--- src/rtl/spectro_column_writer.sv ---
// spectro_column_writer
//
// Turns a stream of FFT magnitude beats (bin 0 first, mag_last on the final
// bin) into pixel writes for a banked spectrogram display RAM.  Each complete
// frame fills one display column.  The column ring holds NO_FFTS columns
// spread across NO_BANKS banks of COLS_PER_BANK columns each.
//
// Handshake: a beat transfers on any rising clk edge where mag_valid and
// mag_ready are both high.  mag_ready is low only during the single COMMIT
// cycle that follows a complete frame, and while reset is applied.  The
// producer may hold mag_valid high across a low-ready cycle; the beat is not
// taken until ready returns.
//
// Ports
//   clk, reset        : sole clock; asynchronous active-high reset
//   mag_valid/ready   : magnitude beat handshake
//   mag_data          : unsigned bin magnitude
//   mag_last          : final bin of a frame
//   scale_mode        : 0 = linear (shifted, saturated), 1 = log2 bit length
//   shift             : linear-mode right shift
//   freeze            : consume frames without writing or advancing the ring
//   disp_wr_en        : RAM write strobe, one cycle after the beat is taken
//   disp_bank_wr      : target bank
//   disp_wr_address   : column base + bin within the bank
//   disp_data_wr      : quantised pixel
//   OLDEST_FFT_IDX    : oldest valid column once the ring has filled
//   column_done       : one-cycle pulse two cycles after the last beat
//   frame_error       : one-cycle pulse for a frame whose mag_last is misplaced
//   dbg_state         : current FSM state (IDLE=0, WRITE=1, COMMIT=2)
module spectro_column_writer #(
  parameter int FFT_SIZE       = 256,
  parameter int NO_FFTS        = 50,
  parameter int NO_BANKS       = 2,
  parameter int RAM_ADDR_WIDTH = 12,
  parameter int MAG_WIDTH      = 16,
  parameter int DATA_WIDTH     = 4,
  localparam int BINS          = FFT_SIZE / 2,
  localparam int COLS_PER_BANK = (2 ** RAM_ADDR_WIDTH) / BINS,
  localparam int BANK_WIDTH    = (NO_BANKS > 1) ? $clog2(NO_BANKS) : 1,
  localparam int IDX_WIDTH     = $clog2(NO_FFTS)
) (
  input  logic                      clk,
  input  logic                      reset,
  input  logic                      mag_valid,
  output logic                      mag_ready,
  input  logic [MAG_WIDTH-1:0]      mag_data,
  input  logic                      mag_last,
  input  logic                      scale_mode,
  input  logic [3:0]                shift,
  input  logic                      freeze,
  output logic                      disp_wr_en,
  output logic [BANK_WIDTH-1:0]     disp_bank_wr,
  output logic [RAM_ADDR_WIDTH-1:0] disp_wr_address,
  output logic [DATA_WIDTH-1:0]     disp_data_wr,
  output logic [IDX_WIDTH-1:0]      OLDEST_FFT_IDX,
  output logic                      column_done,
  output logic                      frame_error,
  output logic [1:0]                dbg_state
);

  // Bin counter needs to reach BINS so overlong frames saturate there.
  localparam int BIN_W   = $clog2(BINS + 1);
  localparam int CIB_W   = (COLS_PER_BANK > 1) ? $clog2(COLS_PER_BANK) : 1;
  localparam int PIX_MAX = (2 ** DATA_WIDTH) - 1;

  localparam logic [1:0] S_IDLE   = 2'd0;
  localparam logic [1:0] S_WRITE  = 2'd1;
  localparam logic [1:0] S_COMMIT = 2'd2;

  generate
    if (NO_BANKS * COLS_PER_BANK < NO_FFTS) begin : g_size_check
      $error("display RAM too small for NO_FFTS columns");
    end
  endgenerate

  logic [1:0]                state_q, state_d;
  logic [BIN_W-1:0]          bin_q, bin_d;
  logic                      ready_q;
  logic                      frz_q, frz_d, mode_q, mode_d;
  logic [3:0]                shift_q, shift_d;
  logic [IDX_WIDTH-1:0]      wcol_q, wcol_d, oldest_q, oldest_d;
  logic [BANK_WIDTH-1:0]     wbank_q, wbank_d;
  logic [CIB_W-1:0]          wcib_q, wcib_d;
  logic                      fill_q, fill_d;
  logic                      wr_en_q, wr_en_d, done_q, err_q, err_d;
  logic [BANK_WIDTH-1:0]     bank_q, bank_d;
  logic [RAM_ADDR_WIDTH-1:0] addr_q, addr_d;
  logic [DATA_WIDTH-1:0]     data_q, data_d, pix;

  logic                      accept, first, commit;
  logic                      frz_eff, mode_eff;
  logic [3:0]                shift_eff;
  logic [BIN_W-1:0]          beat_bin;
  logic [31:0]               lin32;
  int                        bit_len;

  assign accept = mag_valid && ready_q;
  // The first beat of a frame arrives in IDLE; its controls apply directly,
  // later beats use the copies captured on that beat.
  assign first     = (state_q == S_IDLE);
  assign frz_eff   = first ? freeze     : frz_q;
  assign mode_eff  = first ? scale_mode : mode_q;
  assign shift_eff = first ? shift      : shift_q;
  assign beat_bin  = first ? '0 : bin_q;
  assign commit    = (state_q == S_COMMIT) && !frz_q;

  // floor(log2(x)) + 1 is the position of the highest set bit plus one.
  always_comb begin
    bit_len = 0;
    for (int i = 0; i < MAG_WIDTH; i++) begin
      if (mag_data[i]) bit_len = i + 1;
    end
  end

  assign lin32 = 32'(mag_data) >> shift_eff;

  always_comb begin
    pix = '0;
    if (mode_eff) pix = (bit_len > PIX_MAX) ? DATA_WIDTH'(PIX_MAX) : DATA_WIDTH'(bit_len);
    else          pix = (lin32 > 32'(PIX_MAX)) ? DATA_WIDTH'(PIX_MAX) : DATA_WIDTH'(lin32);
  end

  // Frame sequencing
  always_comb begin
    state_d = state_q;
    bin_d   = bin_q;
    err_d   = 1'b0;
    frz_d   = frz_q;
    mode_d  = mode_q;
    shift_d = shift_q;
    case (state_q)
      S_IDLE: begin
        if (accept) begin
          frz_d   = freeze;
          mode_d  = scale_mode;
          shift_d = shift;
          if (mag_last) begin
            err_d = 1'b1;
          end else begin
            state_d = S_WRITE;
            bin_d   = BIN_W'(1);
          end
        end
      end
      S_WRITE: begin
        if (accept) begin
          if (mag_last) begin
            bin_d = '0;
            if (bin_q == BIN_W'(BINS - 1)) begin
              state_d = S_COMMIT;
            end else begin
              state_d = S_IDLE;
              err_d   = 1'b1;
            end
          end else if (bin_q != BIN_W'(BINS)) begin
            bin_d = bin_q + BIN_W'(1);
          end
        end
      end
      S_COMMIT: state_d = S_IDLE;
      default: begin
        state_d = S_IDLE;
        bin_d   = '0;
      end
    endcase
  end

  // Column ring: the bank / column-in-bank pair is stepped alongside wcol
  // so no divider is needed to locate the column.
  always_comb begin
    wcol_d   = wcol_q;
    wbank_d  = wbank_q;
    wcib_d   = wcib_q;
    fill_d   = fill_q;
    oldest_d = oldest_q;
    if (commit) begin
      if (wcol_q == IDX_WIDTH'(NO_FFTS - 1)) begin
        wcol_d  = '0;
        wbank_d = '0;
        wcib_d  = '0;
        fill_d  = 1'b1;
      end else begin
        wcol_d = wcol_q + IDX_WIDTH'(1);
        if (wcib_q == CIB_W'(COLS_PER_BANK - 1)) begin
          wcib_d  = '0;
          wbank_d = wbank_q + BANK_WIDTH'(1);
        end else begin
          wcib_d = wcib_q + CIB_W'(1);
        end
      end
      oldest_d = fill_d ? wcol_d : '0;
    end
  end

  // Pixel write for the beat being accepted this cycle
  always_comb begin
    wr_en_d = accept && !frz_eff && (beat_bin < BIN_W'(BINS));
    bank_d  = '0;
    addr_d  = '0;
    data_d  = '0;
    if (wr_en_d) begin
      bank_d = wbank_q;
      addr_d = RAM_ADDR_WIDTH'(int'(wcib_q) * BINS + int'(beat_bin));
      data_d = pix;
    end
  end

  always_ff @(posedge clk or posedge reset) begin
    if (reset) begin
      state_q  <= S_IDLE;
      bin_q    <= '0;
      ready_q  <= 1'b0;
      frz_q    <= 1'b0;
      mode_q   <= 1'b0;
      shift_q  <= '0;
      wcol_q   <= '0;
      wbank_q  <= '0;
      wcib_q   <= '0;
      fill_q   <= 1'b0;
      oldest_q <= '0;
      wr_en_q  <= 1'b0;
      bank_q   <= '0;
      addr_q   <= '0;
      data_q   <= '0;
      done_q   <= 1'b0;
      err_q    <= 1'b0;
    end else begin
      state_q  <= state_d;
      bin_q    <= bin_d;
      ready_q  <= (state_d != S_COMMIT);
      frz_q    <= frz_d;
      mode_q   <= mode_d;
      shift_q  <= shift_d;
      wcol_q   <= wcol_d;
      wbank_q  <= wbank_d;
      wcib_q   <= wcib_d;
      fill_q   <= fill_d;
      oldest_q <= oldest_d;
      wr_en_q  <= wr_en_d;
      bank_q   <= bank_d;
      addr_q   <= addr_d;
      data_q   <= data_d;
      done_q   <= commit;
      err_q    <= err_d;
    end
  end

  assign mag_ready       = ready_q;
  assign disp_wr_en      = wr_en_q;
  assign disp_bank_wr    = bank_q;
  assign disp_wr_address = addr_q;
  assign disp_data_wr    = data_q;
  assign OLDEST_FFT_IDX  = oldest_q;
  assign column_done     = done_q;
  assign frame_error     = err_q;
  assign dbg_state       = state_q;

endmodule

--- config.mk ---
export PLATFORM = ihp-sg13g2
export DESIGN_NAME = spectro_column_writer
export DESIGN_NICKNAME = d
export VERILOG_FILES = /design/src/rtl/spectro_column_writer.sv
export SDC_FILE = /design/constraint.sdc
export NUM_CORES = 1
export LEC_CHECK = 0
export BUFFER_PORTS_ARGS = -buffer_cell sg13g2_buf_4
export CORE_ASPECT_RATIO = 0.75
export CORE_MARGIN = 25
export CORE_UTILIZATION = 29
export CTS_CLUSTER_DIAMETER = 200
export DETAILED_ROUTE_END_ITERATION = 8
export GPL_ROUTABILITY_DRIVEN = 0
export HOLD_SLACK_MARGIN = 0.1
export SLEW_MARGIN = 20
export SYNTH_ARGS = -nofsm -noshare
export SYNTH_HDL_FRONTEND = slang
export SYNTH_SLANG_ARGS = --single-unit
--- constraint.sdc ---
create_clock -name clk -period 1.41 [get_ports clk]
set_clock_uncertainty 0.05 [all_clocks]
set_input_delay 0.0705 -clock clk [delete_from_list [all_inputs] [get_ports clk]]
set_output_delay 0.0705 -clock clk [all_outputs]
set_load 0.05 [all_outputs]
--- ihp-sg13g2_excerpts/config.mk ---
# From ihp-sg13g2/config.mk (excerpt)
# A value set with ?= is a default, which the design's own settings replace.
export DONT_USE_CELLS += \
sg13g2_lgcp_1 \
sg13g2_sighold \
sg13g2_slgcp_1 \
sg13g2_dfrbp_2
export CORE_MARGIN ?= 17.5
export PLACE_DENSITY ?= 0.65
export MIN_ROUTING_LAYER    ?= Metal2
export MAX_ROUTING_LAYER    ?= Metal5
--- ihp-sg13g2_excerpts/tech.lef ---
# From ihp-sg13g2/lef/sg13g2_tech.lef (excerpt)
LAYER Metal2
  TYPE ROUTING ;
  DIRECTION VERTICAL ;
  PITCH 0.48 ;
  WIDTH 0.20 ;
END Metal2
LAYER Metal3
  TYPE ROUTING ;
  DIRECTION HORIZONTAL ;
  PITCH 0.42 ;
  WIDTH 0.20 ;
END Metal3
LAYER Metal4
  TYPE ROUTING ;
  DIRECTION VERTICAL ;
  PITCH 0.48 ;
  WIDTH 0.20 ;
END Metal4
LAYER Metal5
  TYPE ROUTING ;
  DIRECTION HORIZONTAL ;
  PITCH 0.42 ;
  WIDTH 0.20 ;
END Metal5
# From ihp-sg13g2/lef/sg13g2_stdcell.lef (excerpt)
SITE CoreSite
  CLASS CORE ;
  SIZE 0.48 BY 3.78 ;
END CoreSite
--- ihp-sg13g2_excerpts/setRC.tcl ---
# From ihp-sg13g2/setRC.tcl (excerpt)
# kohm/um and pF/um, for estimates until the routed wires are extracted.
set_layer_rc -layer Metal2 -resistance 2.53519E-03 -capacitance 1.69121E-04
set_layer_rc -layer Metal3 -resistance 1.54329E-03 -capacitance 1.82832E-04
set_layer_rc -layer Metal4 -resistance 6.31424E-04 -capacitance 1.66454E-04
set_layer_rc -layer Metal5 -resistance 6.84051E-04 -capacitance 8.57431E-05
set_wire_rc -signal -resistance 2.07259E-03 -capacitance 1.73072E-04
set_wire_rc -clock -resistance 2.48603E-03 -capacitance 1.44812E-04
--- ihp-sg13g2_excerpts/cells.lib ---
/* Parts of the Liberty data used for synthesis and timing (excerpt, values as in the source). It
   holds, for a selection of cell families, the type with the most total area after synthesis (run
   1). Some cells of the worst setup path after layout (run 1) are included. Delay tables are given
   for some arcs of that path. Of an arc's conditions, only those that set its delay on the path are
   kept. Other cells, attributes and tables are omitted. */
/* ihp-sg13g2/lib/sg13g2_stdcell_typ_1p20V_25C.lib */
library (sg13g2_stdcell_typ_1p20V_25C) {
  delay_model : table_lookup;
  capacitive_load_unit (1,pf);
  leakage_power_unit : "1pW";
  time_unit : "1ns";
  voltage_unit : "1V";
  input_threshold_pct_fall : 50;
  input_threshold_pct_rise : 50;
  nom_temperature : 25;
  nom_voltage : 1.2;
  output_threshold_pct_fall : 50;
  output_threshold_pct_rise : 50;
  slew_lower_threshold_pct_fall : 20;
  slew_lower_threshold_pct_rise : 20;
  slew_upper_threshold_pct_fall : 80;
  slew_upper_threshold_pct_rise : 80;
  operating_conditions (sg13g2_stdcell_typ_1p20V_25C) {
    process : 1;
    temperature : 25;
    voltage : 1.2;
  }
  lu_table_template (TIMING_DELAY_7x7ds1) {
    variable_1 : input_net_transition;
    variable_2 : total_output_net_capacitance;
  }
  cell (sg13g2_dfrbpq_1) {
    area : 48.9888;
    cell_leakage_power : 510.516;
    pin (Q) {
      direction : "output";
      function : "IQ";
      max_capacitance : 0.3;
    }
    pin (CLK) {
      direction : "input";
      capacitance : 0.00276968;
      rise_capacitance : 0.00296935;
      fall_capacitance : 0.00253673;
    }
    pin (D) {
      direction : "input";
      capacitance : 0.00141962;
      rise_capacitance : 0.00140953;
      fall_capacitance : 0.00142972;
    }
    pin (RESET_B) {
      direction : "input";
      capacitance : 0.00508666;
      rise_capacitance : 0.00509659;
      fall_capacitance : 0.00507838;
    }
    ff (IQ,IQN) {
      clear : "RESET_B'";
      clocked_on : "CLK";
      next_state : "D";
    }
  }
  cell (sg13g2_mux2_1) {
    area : 18.144;
    cell_leakage_power : 246.339;
    pin (X) {
      direction : "output";
      function : "(!S*A0)+(S*A1)";
      max_capacitance : 0.3;
    }
    pin (A0) {
      direction : "input";
      capacitance : 0.00278055;
      rise_capacitance : 0.00282301;
      fall_capacitance : 0.00273808;
    }
    pin (A1) {
      direction : "input";
      capacitance : 0.00288461;
      rise_capacitance : 0.0029269;
      fall_capacitance : 0.00284232;
    }
    pin (S) {
      direction : "input";
      capacitance : 0.00505031;
      rise_capacitance : 0.00509659;
      fall_capacitance : 0.00500403;
    }
  }
  cell (sg13g2_mux2_2) {
    area : 19.9584;
    pin (X) {
      direction : "output";
      function : "(!S*A0)+(S*A1)";
      max_capacitance : 0.6;
      timing () {
        related_pin : "S";
        timing_sense : negative_unate;
        timing_type : combinational;
        when : "(A0 * !A1)";
        cell_fall (TIMING_DELAY_7x7ds1) {
          index_1 ("0.0186, 0.0966, 0.174, 0.3294, 0.6408, 1.263, 2.5074");
          index_2 ("0.001, 0.0468, 0.078, 0.1296, 0.216, 0.36, 0.6");
          values ( \
            "0.15996, 0.238554, 0.27659, 0.335951, 0.43254, 0.592519, 0.858846", \
            "0.193317, 0.272163, 0.310003, 0.369416, 0.466192, 0.626262, 0.892759", \
            "0.214624, 0.293276, 0.331283, 0.390525, 0.48729, 0.647503, 0.913652", \
            "0.245266, 0.323874, 0.36169, 0.42102, 0.517797, 0.677954, 0.944068", \
            "0.28999, 0.36845, 0.406695, 0.465923, 0.56268, 0.722743, 0.98889", \
            "0.352524, 0.431608, 0.469421, 0.528779, 0.62552, 0.785975, 1.05203", \
            "0.437078, 0.517357, 0.555379, 0.61486, 0.71183, 0.872073, 1.13843" \
          );
        }
      }
    }
    pin (A0) {
      direction : "input";
      capacitance : 0.00277208;
      rise_capacitance : 0.00281155;
      fall_capacitance : 0.0027326;
    }
    pin (A1) {
      direction : "input";
      capacitance : 0.00287527;
      rise_capacitance : 0.00291488;
      fall_capacitance : 0.00283566;
    }
    pin (S) {
      direction : "input";
      capacitance : 0.00504218;
      rise_capacitance : 0.0050886;
      fall_capacitance : 0.00499575;
    }
  }
  cell (sg13g2_nand2_1) {
    area : 7.2576;
    cell_leakage_power : 81.2456;
    pin (Y) {
      direction : "output";
      function : "!(A*B)";
      max_capacitance : 0.3;
    }
    pin (A) {
      direction : "input";
      capacitance : 0.00288593;
      rise_capacitance : 0.00292764;
      fall_capacitance : 0.00284422;
    }
    pin (B) {
      direction : "input";
      capacitance : 0.00297812;
      rise_capacitance : 0.00309603;
      fall_capacitance : 0.0028602;
    }
  }
  cell (sg13g2_nor2_1) {
    area : 7.2576;
    cell_leakage_power : 82.9235;
    pin (Y) {
      direction : "output";
      function : "!(A+B)";
      max_capacitance : 0.3;
    }
    pin (A) {
      direction : "input";
      capacitance : 0.00304068;
      rise_capacitance : 0.00301218;
      fall_capacitance : 0.00306918;
    }
    pin (B) {
      direction : "input";
      capacitance : 0.00291906;
      rise_capacitance : 0.00299277;
      fall_capacitance : 0.00284534;
    }
  }
  cell (sg13g2_nor2_2) {
    area : 10.8864;
    pin (Y) {
      direction : "output";
      function : "!(A+B)";
      max_capacitance : 0.3;
      timing () {
        related_pin : "A";
        timing_sense : negative_unate;
        timing_type : combinational;
        cell_rise (TIMING_DELAY_7x7ds1) {
          index_1 ("0.0186, 0.0966, 0.174, 0.3294, 0.6408, 1.263, 2.5074");
          index_2 ("0.001, 0.0234, 0.039, 0.0648, 0.108, 0.18, 0.3");
          values ( \
            "0.0393946, 0.106203, 0.15156, 0.226241, 0.351065, 0.55913, 0.905332", \
            "0.0627281, 0.136898, 0.183051, 0.258155, 0.383367, 0.591488, 0.938075", \
            "0.0745904, 0.16073, 0.209575, 0.286174, 0.411712, 0.620061, 0.966714", \
            "0.0886413, 0.198483, 0.254663, 0.338018, 0.468399, 0.678387, 1.02547", \
            "0.103554, 0.253653, 0.325128, 0.424193, 0.570256, 0.792368, 1.14477", \
            "0.12346, 0.326083, 0.422011, 0.551189, 0.728166, 0.984079, 1.36435", \
            "0.151259, 0.4223, 0.551574, 0.725507, 0.961217, 1.27751, 1.72753" \
          );
        }
      }
    }
    pin (A) {
      direction : "input";
      capacitance : 0.00580332;
      rise_capacitance : 0.0057576;
      fall_capacitance : 0.00584904;
    }
    pin (B) {
      direction : "input";
      capacitance : 0.00560432;
      rise_capacitance : 0.00575112;
      fall_capacitance : 0.00545751;
    }
  }
  cell (sg13g2_o21ai_1) {
    area : 9.072;
    cell_leakage_power : 126.64;
    pin (Y) {
      direction : "output";
      function : "!((A1+A2)*B1)";
      max_capacitance : 0.3;
    }
    pin (A1) {
      direction : "input";
      capacitance : 0.00337155;
      rise_capacitance : 0.00346418;
      fall_capacitance : 0.00327892;
    }
    pin (A2) {
      direction : "input";
      capacitance : 0.0033406;
      rise_capacitance : 0.00352754;
      fall_capacitance : 0.00315366;
    }
    pin (B1) {
      direction : "input";
      capacitance : 0.00320963;
      rise_capacitance : 0.00329962;
      fall_capacitance : 0.00311964;
    }
  }
}
## The excerpt's cells in the synthesized netlist (run 1)

Instances and area:

| library cell | number | total area (sq um) |
|---|---|---|
| dfrbpq_1 | 56 | 2743.4 |
| mux2_1 | 26 | 471.7 |
| o21ai_1 | 42 | 381.0 |
| nand2_1 | 36 | 261.3 |
| nor2_1 | 30 | 217.7 |
| mux2_2 | 1 | 20.0 |
| nor2_2 | 1 | 10.9 |
| types not in the excerpt (27) | 164 | 1850.4 |
| all cells | 356 | 5956.4 |

## Worst setup path after layout (run 1), arc by arc

Loads are pin plus wire capacitance. Wire resistance can move a delay away from a plain table lookup.

- Kind: reg-to-reg
- Launch clock arrival: 0.1725 ns

Arc by arc:

| library cell | timing arc | edges | wire delay to the input (ns) | input slew (ns) | load capacitance (pF) | arc delay (ns) |
|---|---|---|---|---|---|---|
| dfrbpq_2 | CLK to Q | rise to fall | 0.0000 | 0.0297 | 0.0109 | 0.1856 |
| nor2_2 | A to Y | fall to rise | 0.0001 | 0.0303 | 0.0239 | 0.1121 |
| mux2_2 | S to X | rise to fall | 0.0002 | 0.1127 | 0.0361 | 0.2574 |
| buf_2 | A to X | fall to fall | 0.0008 | 0.0898 | 0.0077 | 0.1034 |
| mux2_1 | S to X | fall to rise | 0.0001 | 0.0271 | 0.0150 | 0.1622 |
| mux2_1 | A0 to X | rise to rise | 0.0003 | 0.0752 | 0.0072 | 0.1224 |
| mux4_1 | A1 to X | rise to rise | 0.0001 | 0.0472 | 0.0058 | 0.1631 |
| inv_1 | A to Y | rise to fall | 0.0001 | 0.0466 | 0.0038 | 0.0347 |
| a221oi_1 | B1 to Y | fall to rise | 0.0000 | 0.0230 | 0.0028 | 0.1127 |

- Data arrival time: 1.4277 ns
- Required time: 1.3962 ns
- Slack: -0.0315 ns

==> results of run 1 <==
## layout make-up
class / instances / share of cell area (%)
clock buffer: 16 / 3.527
multi-input combinational: 263 / 39.04
sequential: 56 / 36.83
timing repair buffer: 120 / 18.85
inverter: 24 / 1.751
## registers in the layout, summed over array words and instances (netlist names), 2 cells and up
register and cells:
disp_data_wr 4, dbg_state 2, bin_q 8, OLDEST_FFT_IDX 6, wcib_q 5, shift_q 4, disp_wr_address 12, wcol_q 6
## stage by stage
stage / std cells / setup TNS, ps / hold slack [ps] / total power [uW]
CTS: 476 / 0 / 111.8 / 3782
global route: 479 / -345.2 / 125.7 / 3917
finish: 479 / -31.50 / 124.8 / 3774
global placement: 446 / -53.02 / 192.8 / 2828
detailed placement: 446 / -110.1 / 199.0 / 2837
floorplan: 356 / -673.4 / 116.1 / 2664
## how the worst max path moves through the flow
| stage | end | slack (ps) | cells past startpoint |
|---|---|---|---|
| final | disp_data_wr[0]$_DFF_PP0_ | -30 | 8 |
| after global routing | disp_data_wr[0]$_DFF_PP0_ | -100 | 8 |
| after CTS | disp_data_wr[0]$_DFF_PP0_ | 1 | 8 |
| after detailed placement | disp_data_wr[1]$_DFF_PP0_ | -60 | 10 |
| after global placement | disp_data_wr[2]$_DFF_PP0_ | -20 | 8 |
| after floorplan | disp_data_wr[0]$_DFF_PP0_ | -180 | 9 |
## worst register-to-register path: stages (launching register included)
cell,delay [ps]
sg13g2_dfrbpq_2,190
sg13g2_nor2_2,110
sg13g2_mux2_2,260
sg13g2_buf_2,100
sg13g2_mux2_1,160
sg13g2_mux2_1,120
sg13g2_mux4_1,160
sg13g2_inv_1,30
sg13g2_a221oi_1,110
## what timing repair did
item,4_1_cts,5_1_grt
setup endpoints to repair,4,10
gates cloned,0,0
hold buffers,7,0
pin swaps,3,6
setup buffers,7,3
resized for setup,5,11
hold endpoints to repair,8,0
## cell usage after synthesis, types with 3 or more instances
| cell | count |
|---|---|
| sg13g2_a21oi_1 | 22 |
| sg13g2_nand3_1 | 10 |
| sg13g2_o21ai_1 | 42 |
| sg13g2_mux4_1 | 8 |
| sg13g2_and2_1 | 21 |
| sg13g2_a22oi_1 | 7 |
| sg13g2_nor3_1 | 6 |
| sg13g2_a221oi_1 | 3 |
| sg13g2_nand2b_1 | 5 |
| sg13g2_dfrbpq_1 | 56 |
| sg13g2_mux2_1 | 26 |
| sg13g2_nand3b_1 | 3 |
| sg13g2_inv_1 | 24 |
| sg13g2_xnor2_1 | 5 |
| sg13g2_nor2b_1 | 6 |
| sg13g2_and3_1 | 3 |
| sg13g2_buf_1 | 6 |
| sg13g2_nand2_1 | 36 |
| sg13g2_xor2_1 | 3 |
| sg13g2_nor4_1 | 3 |
| sg13g2_or2_1 | 8 |
| sg13g2_nor2_1 | 30 |
| sg13g2_a21o_1 | 7 |
## per-layer routing
layer	GRT usage [%]	up-vias	share of wire [%]
Metal4	0	0	1.8
Metal1	-	1530	-
Metal5	0	-	0
Metal2	10.51	1321	51
Metal3	7.562	51	47
## kinds of logic after synthesis
| group | synth area share [%] |
|---|---|
| flip-flops | 46.06 |
| AND/OR/NAND/NOR | 19.86 |
| XOR/XNOR | 1.950 |
| buffers and inverters | 5.270 |
| AO/OA/AOI/OAI | 13.49 |
| multiplexers | 13.37 |
## power by group
part           total, uW  internal (uW)  switching, uW
clock                910            526            383
combinational        624            322            302
sequential          2240           2210           26.3
total               3770           3060            712
==> summary.log, run 1 <==
qor: final_layout.final_core_util 37.45%
qor: drt.drt_pre_antenna_iters 5
qor: cts.cts_max_path_buffers 2
qor: critical_path.timing.critical_path.from_type flip-flop
qor: critical_path.critical_path.endpoint_type flip-flop
qor: power_and_ir_drop.static-leakage-power 0.8190 uW
qor: drt.wl_per_cell 25.72 microns
qor: place.dpl.hpwl 9.837 mm
qor: final_layout.layout.cell_area.non_filler 7459 sq um
qor: min_path.worstHoldEndpoint disp_data_wr[1]$_DFF_PP0_
qor: floorplan.top_level_ports 55
qor: synth.most_area_consuming_cells_after_synthesis sg13g2_dfrbpq_1 (46%), sg13g2_mux2_1 (7.9%), sg13g2_o21ai_1 (6.4%)
qor: outcome.failed_checks setup timing
qor: critical_path.crit_required 1400 ps
qor: floorplan.design.die.area 37520 sq um
qor: critical_path.startpoint dbg_state[1]$_DFF_PP0_
qor: run.max-cap-violations 0
qor: min_path.cell_depth_of_the_worst_min_delay_path 3
qor: cts.clock-root-buffer sg13g2_buf_8
qor: final_layout.finish.net_count 500
qor: sta.timing_hold_violations_final 0
qor: final_layout.n_fill_cell 1285
qor: sta.timing_worst_slew_pin_value 226.2 ps
qor: synth.avgSynthCellArea 16.73 sq um
qor: global_routing.vias_in_the_first_global_route 3056
qor: critical_path.r2r_start dbg_state[1]$_DFF_PP0_
qor: synth.post_synth_net_total 382
qor: drt.detail-route-antenna-nets 0
qor: final_layout.layout-area-overhead-vs-synth 25.22%
qor: power_and_ir_drop.power.ir.vdd_worst 6.724 mV
qor: synth.ys_seq_elements 56
qor: min_path.holdCritStartpoint mag_data[13]
qor: place.buffer_ports.inserted 54
qor: cts.clk_sink_count 56
qor: synth.yosysTopAreaCellShare 46.06%
qor: synth.yosys_most_used_dff sg13g2_dfrbpq_1
qor: global_routing.grt_usage 4.451%
qor: drt.route.detailed.vias_per_inst 6.058
qor: critical_path.cpLargestDelayFamily multiplexers
qor: final_layout.layout-drive-gt1-share 18.58%
qor: critical_path.critPathBufInv 2
qor: critical_path.crit_path_top_delay_cell sg13g2_mux2_2
qor: floorplan.initial_utilization 29.91%
qor: synth.synthesized_instance_count 356
qor: critical_path.worst-r2r-setup-slack -30 ps
qor: drt.route.metal3.wl 5.815 mm
qor: drt.detailedRoute.firstIterationViolations 160
qor: global_routing.grt_pass1_wl 19.64 mm
qor: final_layout.area_of_the_multi_input_gates 2912 sq um
qor: sta.final.period_utilization 102.2%
qor: sta.drv_slew 0
qor: sta.rsz_0062_raised_after_global_routing true
qor: sta.final_critical_delay_including_setup_and_external_delays 1441 ps
qor: sta.max_fanout_violation_count 0
qor: drt.wirelength_metal2 6.278 mm
qor: critical_path.critical-path-max-stage-delay 260 ps
qor: drt.drt_wl_total 12.32 mm
qor: cts.cts_htree_levels 3
qor: synth.synth_seq_area_share 46.06%
qor: sta.layout_setup_ws -31.50 ps
qor: final_layout.layout.cells.most_common sg13g2_buf_4
qor: floorplan.die_x 215.5 microns
qor: cts.cts_buffers 9
qor: sta.achievable-frequency 693.7 MHz
qor: min_path.timing.hold.worst.class in -> reg
qor: place.placed_area 6951 sq um
qor: final_layout.final_cell_mix sg13g2_buf_4 (58), sg13g2_dfrbpq_1 (54), sg13g2_buf_1 (50)
qor: critical_path.path_max_fanout 8
qor: drt.dr_total_vias 2902
qor: global_routing.antenna_found_initial 0
qor: power_and_ir_drop.power-per-cell-area 505.9 nW/um^2
qor: synth.ys_types 34
qor: sta.report.final.setup_viol 1
qor: synth.yosys_warnings 1
qor: drt.drc 0
qor: critical_path.regToRegEndpoint disp_data_wr[0]$_DFF_PP0_
qor: critical_path.critical-path-top-cell-by-count sg13g2_mux2_1
qor: global_routing.total_global_routing_overflow 0
qor: drt.route.metal4.wl 225 microns
qor: place.place_ws -56.65 ps
qor: critical_path.worst_ep_arrival_time 1430 ps
qor: synth.netlist.top_cell.by_area sg13g2_dfrbpq_1
qor: floorplan.die_y 174.1 microns
qor: critical_path.worst-r2r-cell-count 8
qor: final_layout.antenna_cells 0
qor: sta.rel_slew_slack 90.98%
qor: cts.clock_tree_from_tritoncts built
qor: floorplan.rows 32
qor: global_routing.largest_net_degree_at_the_start_of_global_routing 9
qor: synth.syn-cell-area 5957 sq um
qor: outcome.run_status complete, but fails checks
qor: floorplan.fp.coreArea 19910 sq um
qor: cts.worst_skew_pair.late_latency 170 ps
qor: floorplan.floorplan.tapcells 0
qor: critical_path.worst_path_cell_chain nor2_2 > mux2_2 > buf_2 > mux2_1 > mux2_1 > mux4_1 > inv_1 > a221oi_1
qor: cts.path_clk_slew 30 ps
qor: critical_path.crit_type reg -> reg
qor: final_layout.sequential_cell_area 2747 sq um
(Power assumes the default switching activity.)
==> inputs of run 2 (changes only) <==
- REMOVE_ABC_BUFFERS: not set -> 1
==> run 2 against run 1 <==
Compared with the run above:
- the flow still finishes with violations (setup timing)
- register-to-register slack about the same
- utilization decreased by 0.47 points
- largest power group unchanged
- cell area decreased by 1.3%
- combinational power about the same
- sequential power about the same
- critical endpoint is now disp_data_wr[1]$_DFF_PP0_
- worst setup slack improved by 11 ps
==> summary.log, run 2 (synthesis results as in run 1) <==
qor: cts.cts_buffers 9
qor: final_layout.final_core_util 36.98%
qor: outcome.failed_checks setup timing
qor: final_layout.number_of_flip_flops_under_the_largest_register_name 12
qor: critical_path.critical-path-max-stage-delay 210 ps
qor: global_routing.grt_pass1_wl 19.89 mm
qor: global_routing.grt_usage 4.541%
qor: power_and_ir_drop.power.share.clock 22.6%
qor: floorplan.die_x 215.5 microns
qor: drt.drt_wl_total 12.55 mm
qor: sta.layout_setup_ws -20.87 ps
qor: sta.rsz_0062_raised_after_global_routing true
qor: floorplan.fp.coreArea 19910 sq um
qor: floorplan.rows 32
qor: place.dpl.hpwl 9.958 mm
qor: sta.rel_slew_slack 85.67%
qor: floorplan.die_y 174.1 microns
qor: sta.final.period_utilization 101.5%
qor: power_and_ir_drop.power.sequential.fraction 60.5%
qor: critical_path.cpLargestDelayFamily compound AO/OA/AOI/OAI gates
qor: run.max-cap-violations 0
qor: final_layout.layout-drive-gt1-share 19.31%
qor: sta.final_critical_delay_including_setup_and_external_delays 1431 ps
qor: final_layout.antenna_cells 0
qor: power_and_ir_drop.static-leakage-power 0.8319 uW
qor: power_and_ir_drop.power.ir.vdd_worst 7.311 mV
qor: drt.drc 0
qor: critical_path.worst_ep_arrival_time 1420 ps
qor: final_layout.final_cell_mix sg13g2_dfrbpq_1 (56), sg13g2_buf_4 (56), sg13g2_o21ai_1 (42)
qor: drt.route.metal4.wl 290 microns
qor: sta.max_fanout_violation_count 0
qor: cts.worst_skew_pair.late_latency 170 ps
qor: place.buffer_ports.inserted 54
qor: power_and_ir_drop.comb_power_share 16.8%
qor: sta.timing_hold_violations_final 0
qor: critical_path.crit_path_top_delay_cell sg13g2_mux2_2
qor: sta.fin_tns_setup -65.47 ps
qor: drt.drt_pre_antenna_iters 4
qor: drt.dr_total_vias 2857
qor: critical_path.timing.critical_path.from_type flip-flop
qor: global_routing.largest_net_degree_at_the_start_of_global_routing 9
qor: sta.report.final.setup_viol 4
qor: drt.detail-route-antenna-nets 0
qor: global_routing.total_global_routing_overflow 0
qor: place.place_ws -53.70 ps
qor: global_routing.antenna_found_initial 0
qor: power_and_ir_drop.netSwitchingFraction 18.93%
qor: power_and_ir_drop.p_sw 700.0 uW
qor: drt.topRoutingLayerUsed Metal5
qor: final_layout.finish.net_count 494
qor: global_routing.vias_in_the_first_global_route 3015
qor: outcome.run_status complete, but fails checks
qor: sta.achievable-frequency 698.9 MHz
qor: cts.clock-root-buffer sg13g2_buf_8
qor: drt.detailedRoute.firstIterationViolations 200
qor: sta.drv_slew 0
qor: final_layout.layout-area-overhead-vs-synth 23.64%
qor: critical_path.crit_type reg -> reg
qor: cts.clock_tree_from_tritoncts built
qor: floorplan.top_level_ports 55
qor: critical_path.critical_path.endpoint_type flip-flop
qor: min_path.timing.hold.worst.class in -> reg
qor: drt.route.metal3.wl 6.223 mm
qor: cts.cts_htree_levels 3
qor: critical_path.path_max_fanout 8
qor: critical_path.critPathBufInv 2
qor: floorplan.floorplan.tapcells 0
qor: cts.cts_max_path_buffers 2
qor: drt.wl_per_cell 26.93 microns
qor: power_and_ir_drop.power.internal 2998 uW
qor: floorplan.design.die.area 37520 sq um
qor: critical_path.worst_path_cell_chain nor2_2 > buf_1 > mux2_2 > buf_8 > and2_1 > a221oi_1 > o21ai_1 > o21ai_1 > a221oi_1
qor: cts.path_clk_slew 30 ps
qor: drt.wirelength_metal2 6.004 mm
qor: power_and_ir_drop.power-per-cell-area 502.2 nW/um^2
qor: floorplan.initial_utilization 29.91%
qor: drt.route.detailed.vias_per_inst 6.131
qor: critical_path.crit_required 1400 ps
qor: cts.clk_sink_count 56
qor: sta.timing_worst_slew_pin_value 359.4 ps
run 2: changes by cell type in the layout (fill, tap and decap cells not counted), sizes merged:
cell  before  now
buf      129  116
run 2: what timing repair did:
action | 4_1_cts | 5_1_grt
pin swaps | 5 | 7
hold buffers | 7 | 0
setup buffers | 2 | 6
endpoints found under the hold margin | 8 | 0
endpoints found under the setup margin | 4 | 12
resized for setup | 5 | 11
run 2: metal layers:
metal,vias up,GRT usage [%]
Metal5,-,0
Metal4,4,0
Metal3,68,8.154
Metal2,1275,10.17
Metal1,1510,-
run 2: layout make-up:
cell class,count,area (sq um)
repair buffers,114,1352
multi-input cells,263,2927
inverters,24,130.6
clock buffers,9,212.3
fillers,1256,12550
flip-flops and latches,56,2743
run 2: path summary, 6_finish.rpt:
check | start | to | slack [ps] | depth (start not counted)
worst max-delay path | dbg_state[1]$_DFF_PP0_ | disp_data_wr[1]$_DFF_PP0_ | -20 | 9
worst min-delay path | mag_valid | disp_wr_address[0]$_DFF_PP0_ | 120 | 3
worst max register to register | dbg_state[1]$_DFF_PP0_ | disp_data_wr[1]$_DFF_PP0_ | -20 | 9
worst min register to register | OLDEST_FFT_IDX[3]$_DFFE_PP0P_ | OLDEST_FFT_IDX[3]$_DFFE_PP0P_ | 230 | 2
max in group asynchronous | reset | disp_wr_address[10]$_DFF_PP0_ | 760 | 4
min in group asynchronous | reset | frame_error$_DFF_PP0_ | 180 | 2
run 2: power groups by stage:
stage / Combinational [uW] / Clock (uW) / Sequential [uW]
floorplan: 333 / 0 / 2290
global placement: 566 / 0 / 2260
detailed placement: 578 / 0 / 2260
CTS: 600 / 860 / 2240
global route: 675 / 919 / 2240
finish: 622 / 837 / 2240
run 2: metrics by stage:
stage          hold WS [ps]  power, uW  cell area, sq um  cells
3_5_place_dp          188.8       2836              6922    444
5_1_grt               124.2       3835              7365    466
6_report              123.4       3698              7365    466
2_1_floorplan         116.1       2624              5773    343
3_3_place_gp          190.1       2824              6922    444
4_1_cts               103.1       3698              7279    462
run 2: worst min-delay path: stages:
cell            delay [ps]
sg13g2_buf_4            60
sg13g2_nand2_1          90
sg13g2_nor3_1           80
==> inputs of run 3 (changes only) <==
- PLACE_DENSITY_LB_ADDON: not set -> 0.08
- REMOVE_ABC_BUFFERS: 1 -> not set
- SKIP_LAST_GASP: not set -> 1
==> run 3 against run 2 <==
Compared with the run above:
- the run still ends with setup timing unresolved
- sequential share of layout area decreased by 0.77 points
- global-route usage increased by 0.095 points
- sequential cell count unchanged
- combinational power increased by 3%
- power increased by 3.0%
- routed wire length increased by 3.9%
- worst setup slack got worse by 33 ps
- largest power group unchanged
==> summary.log, run 3 (synthesis results as in run 1) <==
qor: sta.final.hold.worst_slack 120.8 ps
qor: critical_path.worst-r2r-cell-count 9
qor: cts.cts_htree_levels 3
qor: global_routing.vias_in_the_first_global_route 3080
qor: power_and_ir_drop.power.ir.vdd_worst 3.830 mV
qor: power_and_ir_drop.p_total 3808 uW
qor: min_path.timing.hold.worst.class in -> reg
qor: global_routing.grt_pass1_wl 19.86 mm
qor: final_layout.number_of_flip_flops_under_the_largest_register_name 12
qor: sta.drv_slew 0
qor: final_layout.final_core_util 37.81%
qor: place.dpl.hpwl 10.25 mm
qor: final_layout.antenna_cells 0
qor: drt.drt_pre_antenna_iters 4
qor: final_layout.layout.cell_area.non_filler 7530 sq um
qor: critical_path.worst_ep_arrival_time 1450 ps
qor: outcome.run_status complete, but fails checks
qor: floorplan.rows 32
qor: critical_path.r2r_start dbg_state[0]$_DFF_PP0_
qor: sta.final_critical_delay_including_setup_and_external_delays 1464 ps
qor: drt.wl_per_cell 26.87 microns
qor: critical_path.endpoint disp_data_wr[1]$_DFF_PP0_
qor: floorplan.floorplan.tapcells 0
qor: critical_path.timing.critical_path.from_type flip-flop
qor: critical_path.crit_type reg -> reg
qor: cts.cts_max_path_buffers 2
qor: drt.dr_total_vias 2832
qor: floorplan.top_level_ports 55
qor: sta.timing_worst_slew_pin_value 253.6 ps
qor: global_routing.antenna_found_initial 0
qor: global_routing.total_global_routing_overflow 0
qor: sta.rel_slew_slack 89.89%
qor: final_layout.layout-area-overhead-vs-synth 26.41%
qor: final_layout.layout-drive-gt1-share 18.76%
qor: drt.drc 0
qor: drt.route.metal3.wl 6.430 mm
qor: sta.max_fanout_violation_count 0
qor: global_routing.grt_usage 4.636%
qor: drt.route.detailed.vias_per_inst 5.839
qor: sta.report.final.setup_viol 4
qor: critical_path.critical_path.endpoint_type flip-flop
qor: final_layout.finish.net_count 506
qor: critical_path.worst-r2r-setup-slack -50 ps
qor: cts.cts_buffers 9
qor: cts.clock_tree_from_tritoncts built
qor: critical_path.regToRegEndpoint disp_data_wr[1]$_DFF_PP0_
qor: critical_path.startpoint dbg_state[0]$_DFF_PP0_
qor: outcome.failed_checks setup timing
qor: drt.detailedRoute.firstIterationViolations 115
qor: power_and_ir_drop.power-per-cell-area 505.7 nW/um^2
qor: global_routing.largest_net_degree_at_the_start_of_global_routing 9
qor: sta.final.period_utilization 103.9%
qor: critical_path.crit_required 1400 ps
qor: floorplan.initial_utilization 29.91%
qor: run.max-cap-violations 0
qor: drt.route.metal4.wl 170 microns
qor: final_layout.final_cell_mix sg13g2_buf_4 (56), sg13g2_dfrbpq_1 (54), sg13g2_buf_1 (52)
qor: floorplan.fp.coreArea 19910 sq um
qor: floorplan.die_y 174.1 microns
qor: place.placed_area 7060 sq um
qor: place.buffer_ports.inserted 54
qor: drt.drt_wl_total 13.03 mm
qor: final_layout.layout.cells.most_common sg13g2_buf_4
qor: drt.detail-route-antenna-nets 0
qor: sta.timing_hold_violations_final 0
qor: cts.clk_sink_count 56
qor: floorplan.die_x 215.5 microns
qor: power_and_ir_drop.static-leakage-power 0.8158 uW
qor: sta.layout_setup_ws -54.32 ps
qor: cts.worst_skew_pair.late_latency 180 ps
qor: drt.topRoutingLayerUsed Metal4
qor: sta.achievable-frequency 682.9 MHz
qor: critical_path.path_max_fanout 7
qor: sta.rsz_0062_raised_after_global_routing true
qor: cts.path_clk_slew 30 ps
qor: drt.wirelength_metal2 6.431 mm
qor: floorplan.design.die.area 37520 sq um
qor: cts.clock-root-buffer sg13g2_buf_8
## run 3: worst min-delay path by stage
stage,end,from,cells past startpoint,slack [ps]
global placement,frz_q$_DFFE_PP0P_,freeze,3,200
floorplan,frz_q$_DFFE_PP0P_,freeze,2,120
global route,disp_data_wr[1]$_DFF_PP0_,mag_data[11],3,130
detailed placement,shift_q[1]$_DFFE_PP0P_,shift[1],3,200
finish,disp_data_wr[0]$_DFF_PP0_,mag_data[12],3,120
CTS,disp_data_wr[0]$_DFF_PP0_,mag_data[12],3,110
## run 3: what timing repair did
item	4_1_cts	5_1_grt
resized for setup	0	6
pin swaps	1	7
hold buffers	9	0
endpoints found under the setup margin	4	7
setup buffers	1	5
endpoints found under the hold margin	9	0
## run 3: per-stage QoR
step           setup TNS (ps)  std cells  setup slack, ps
2_1_floorplan          -673.4        356           -176.8
6_report               -144.2        485           -54.32
5_1_grt                -389.9        485           -140.2
3_3_place_gp                0        454            15.56
3_5_place_dp           -58.74        454           -26.04
4_1_cts                -70.58        480           -29.31
## run 3: area by class of cell
| class | count | area (sq um) |
|---|---|---|
| inverter | 24 | 130.6 |
| sequential | 56 | 2747 |
| clock buffer | 16 | 263.1 |
| timing repair buffer | 126 | 1475 |
| multi-input combinational | 263 | 2914 |
| fill | 1278 | 12390 |
## run 3: where the power goes
| part | internal [uW] | switching, uW | total, uW |
|---|---|---|---|
| Clock | 526 | 402 | 929 |
| Combinational | 329 | 313 | 642 |
| Sequential | 2210 | 23.9 | 2240 |
| Total | 3070 | 740 | 3810 |
## run 3: metal layers
metal   track usage, %  vias up
Metal3           8.626       25
Metal4               0        0
Metal5               0        -
Metal1               -     1541
Metal2           10.01     1266
## run 3: worst max-delay path: stages, from the launching register on
cell and delay (ps):
sg13g2_dfrbpq_2 190, sg13g2_nor2_2 90, sg13g2_buf_1 90, sg13g2_mux2_2 200, sg13g2_buf_8 100, sg13g2_mux2_1 160
sg13g2_a221oi_1 90, sg13g2_o21ai_1 130, sg13g2_o21ai_1 90, sg13g2_a221oi_1 130
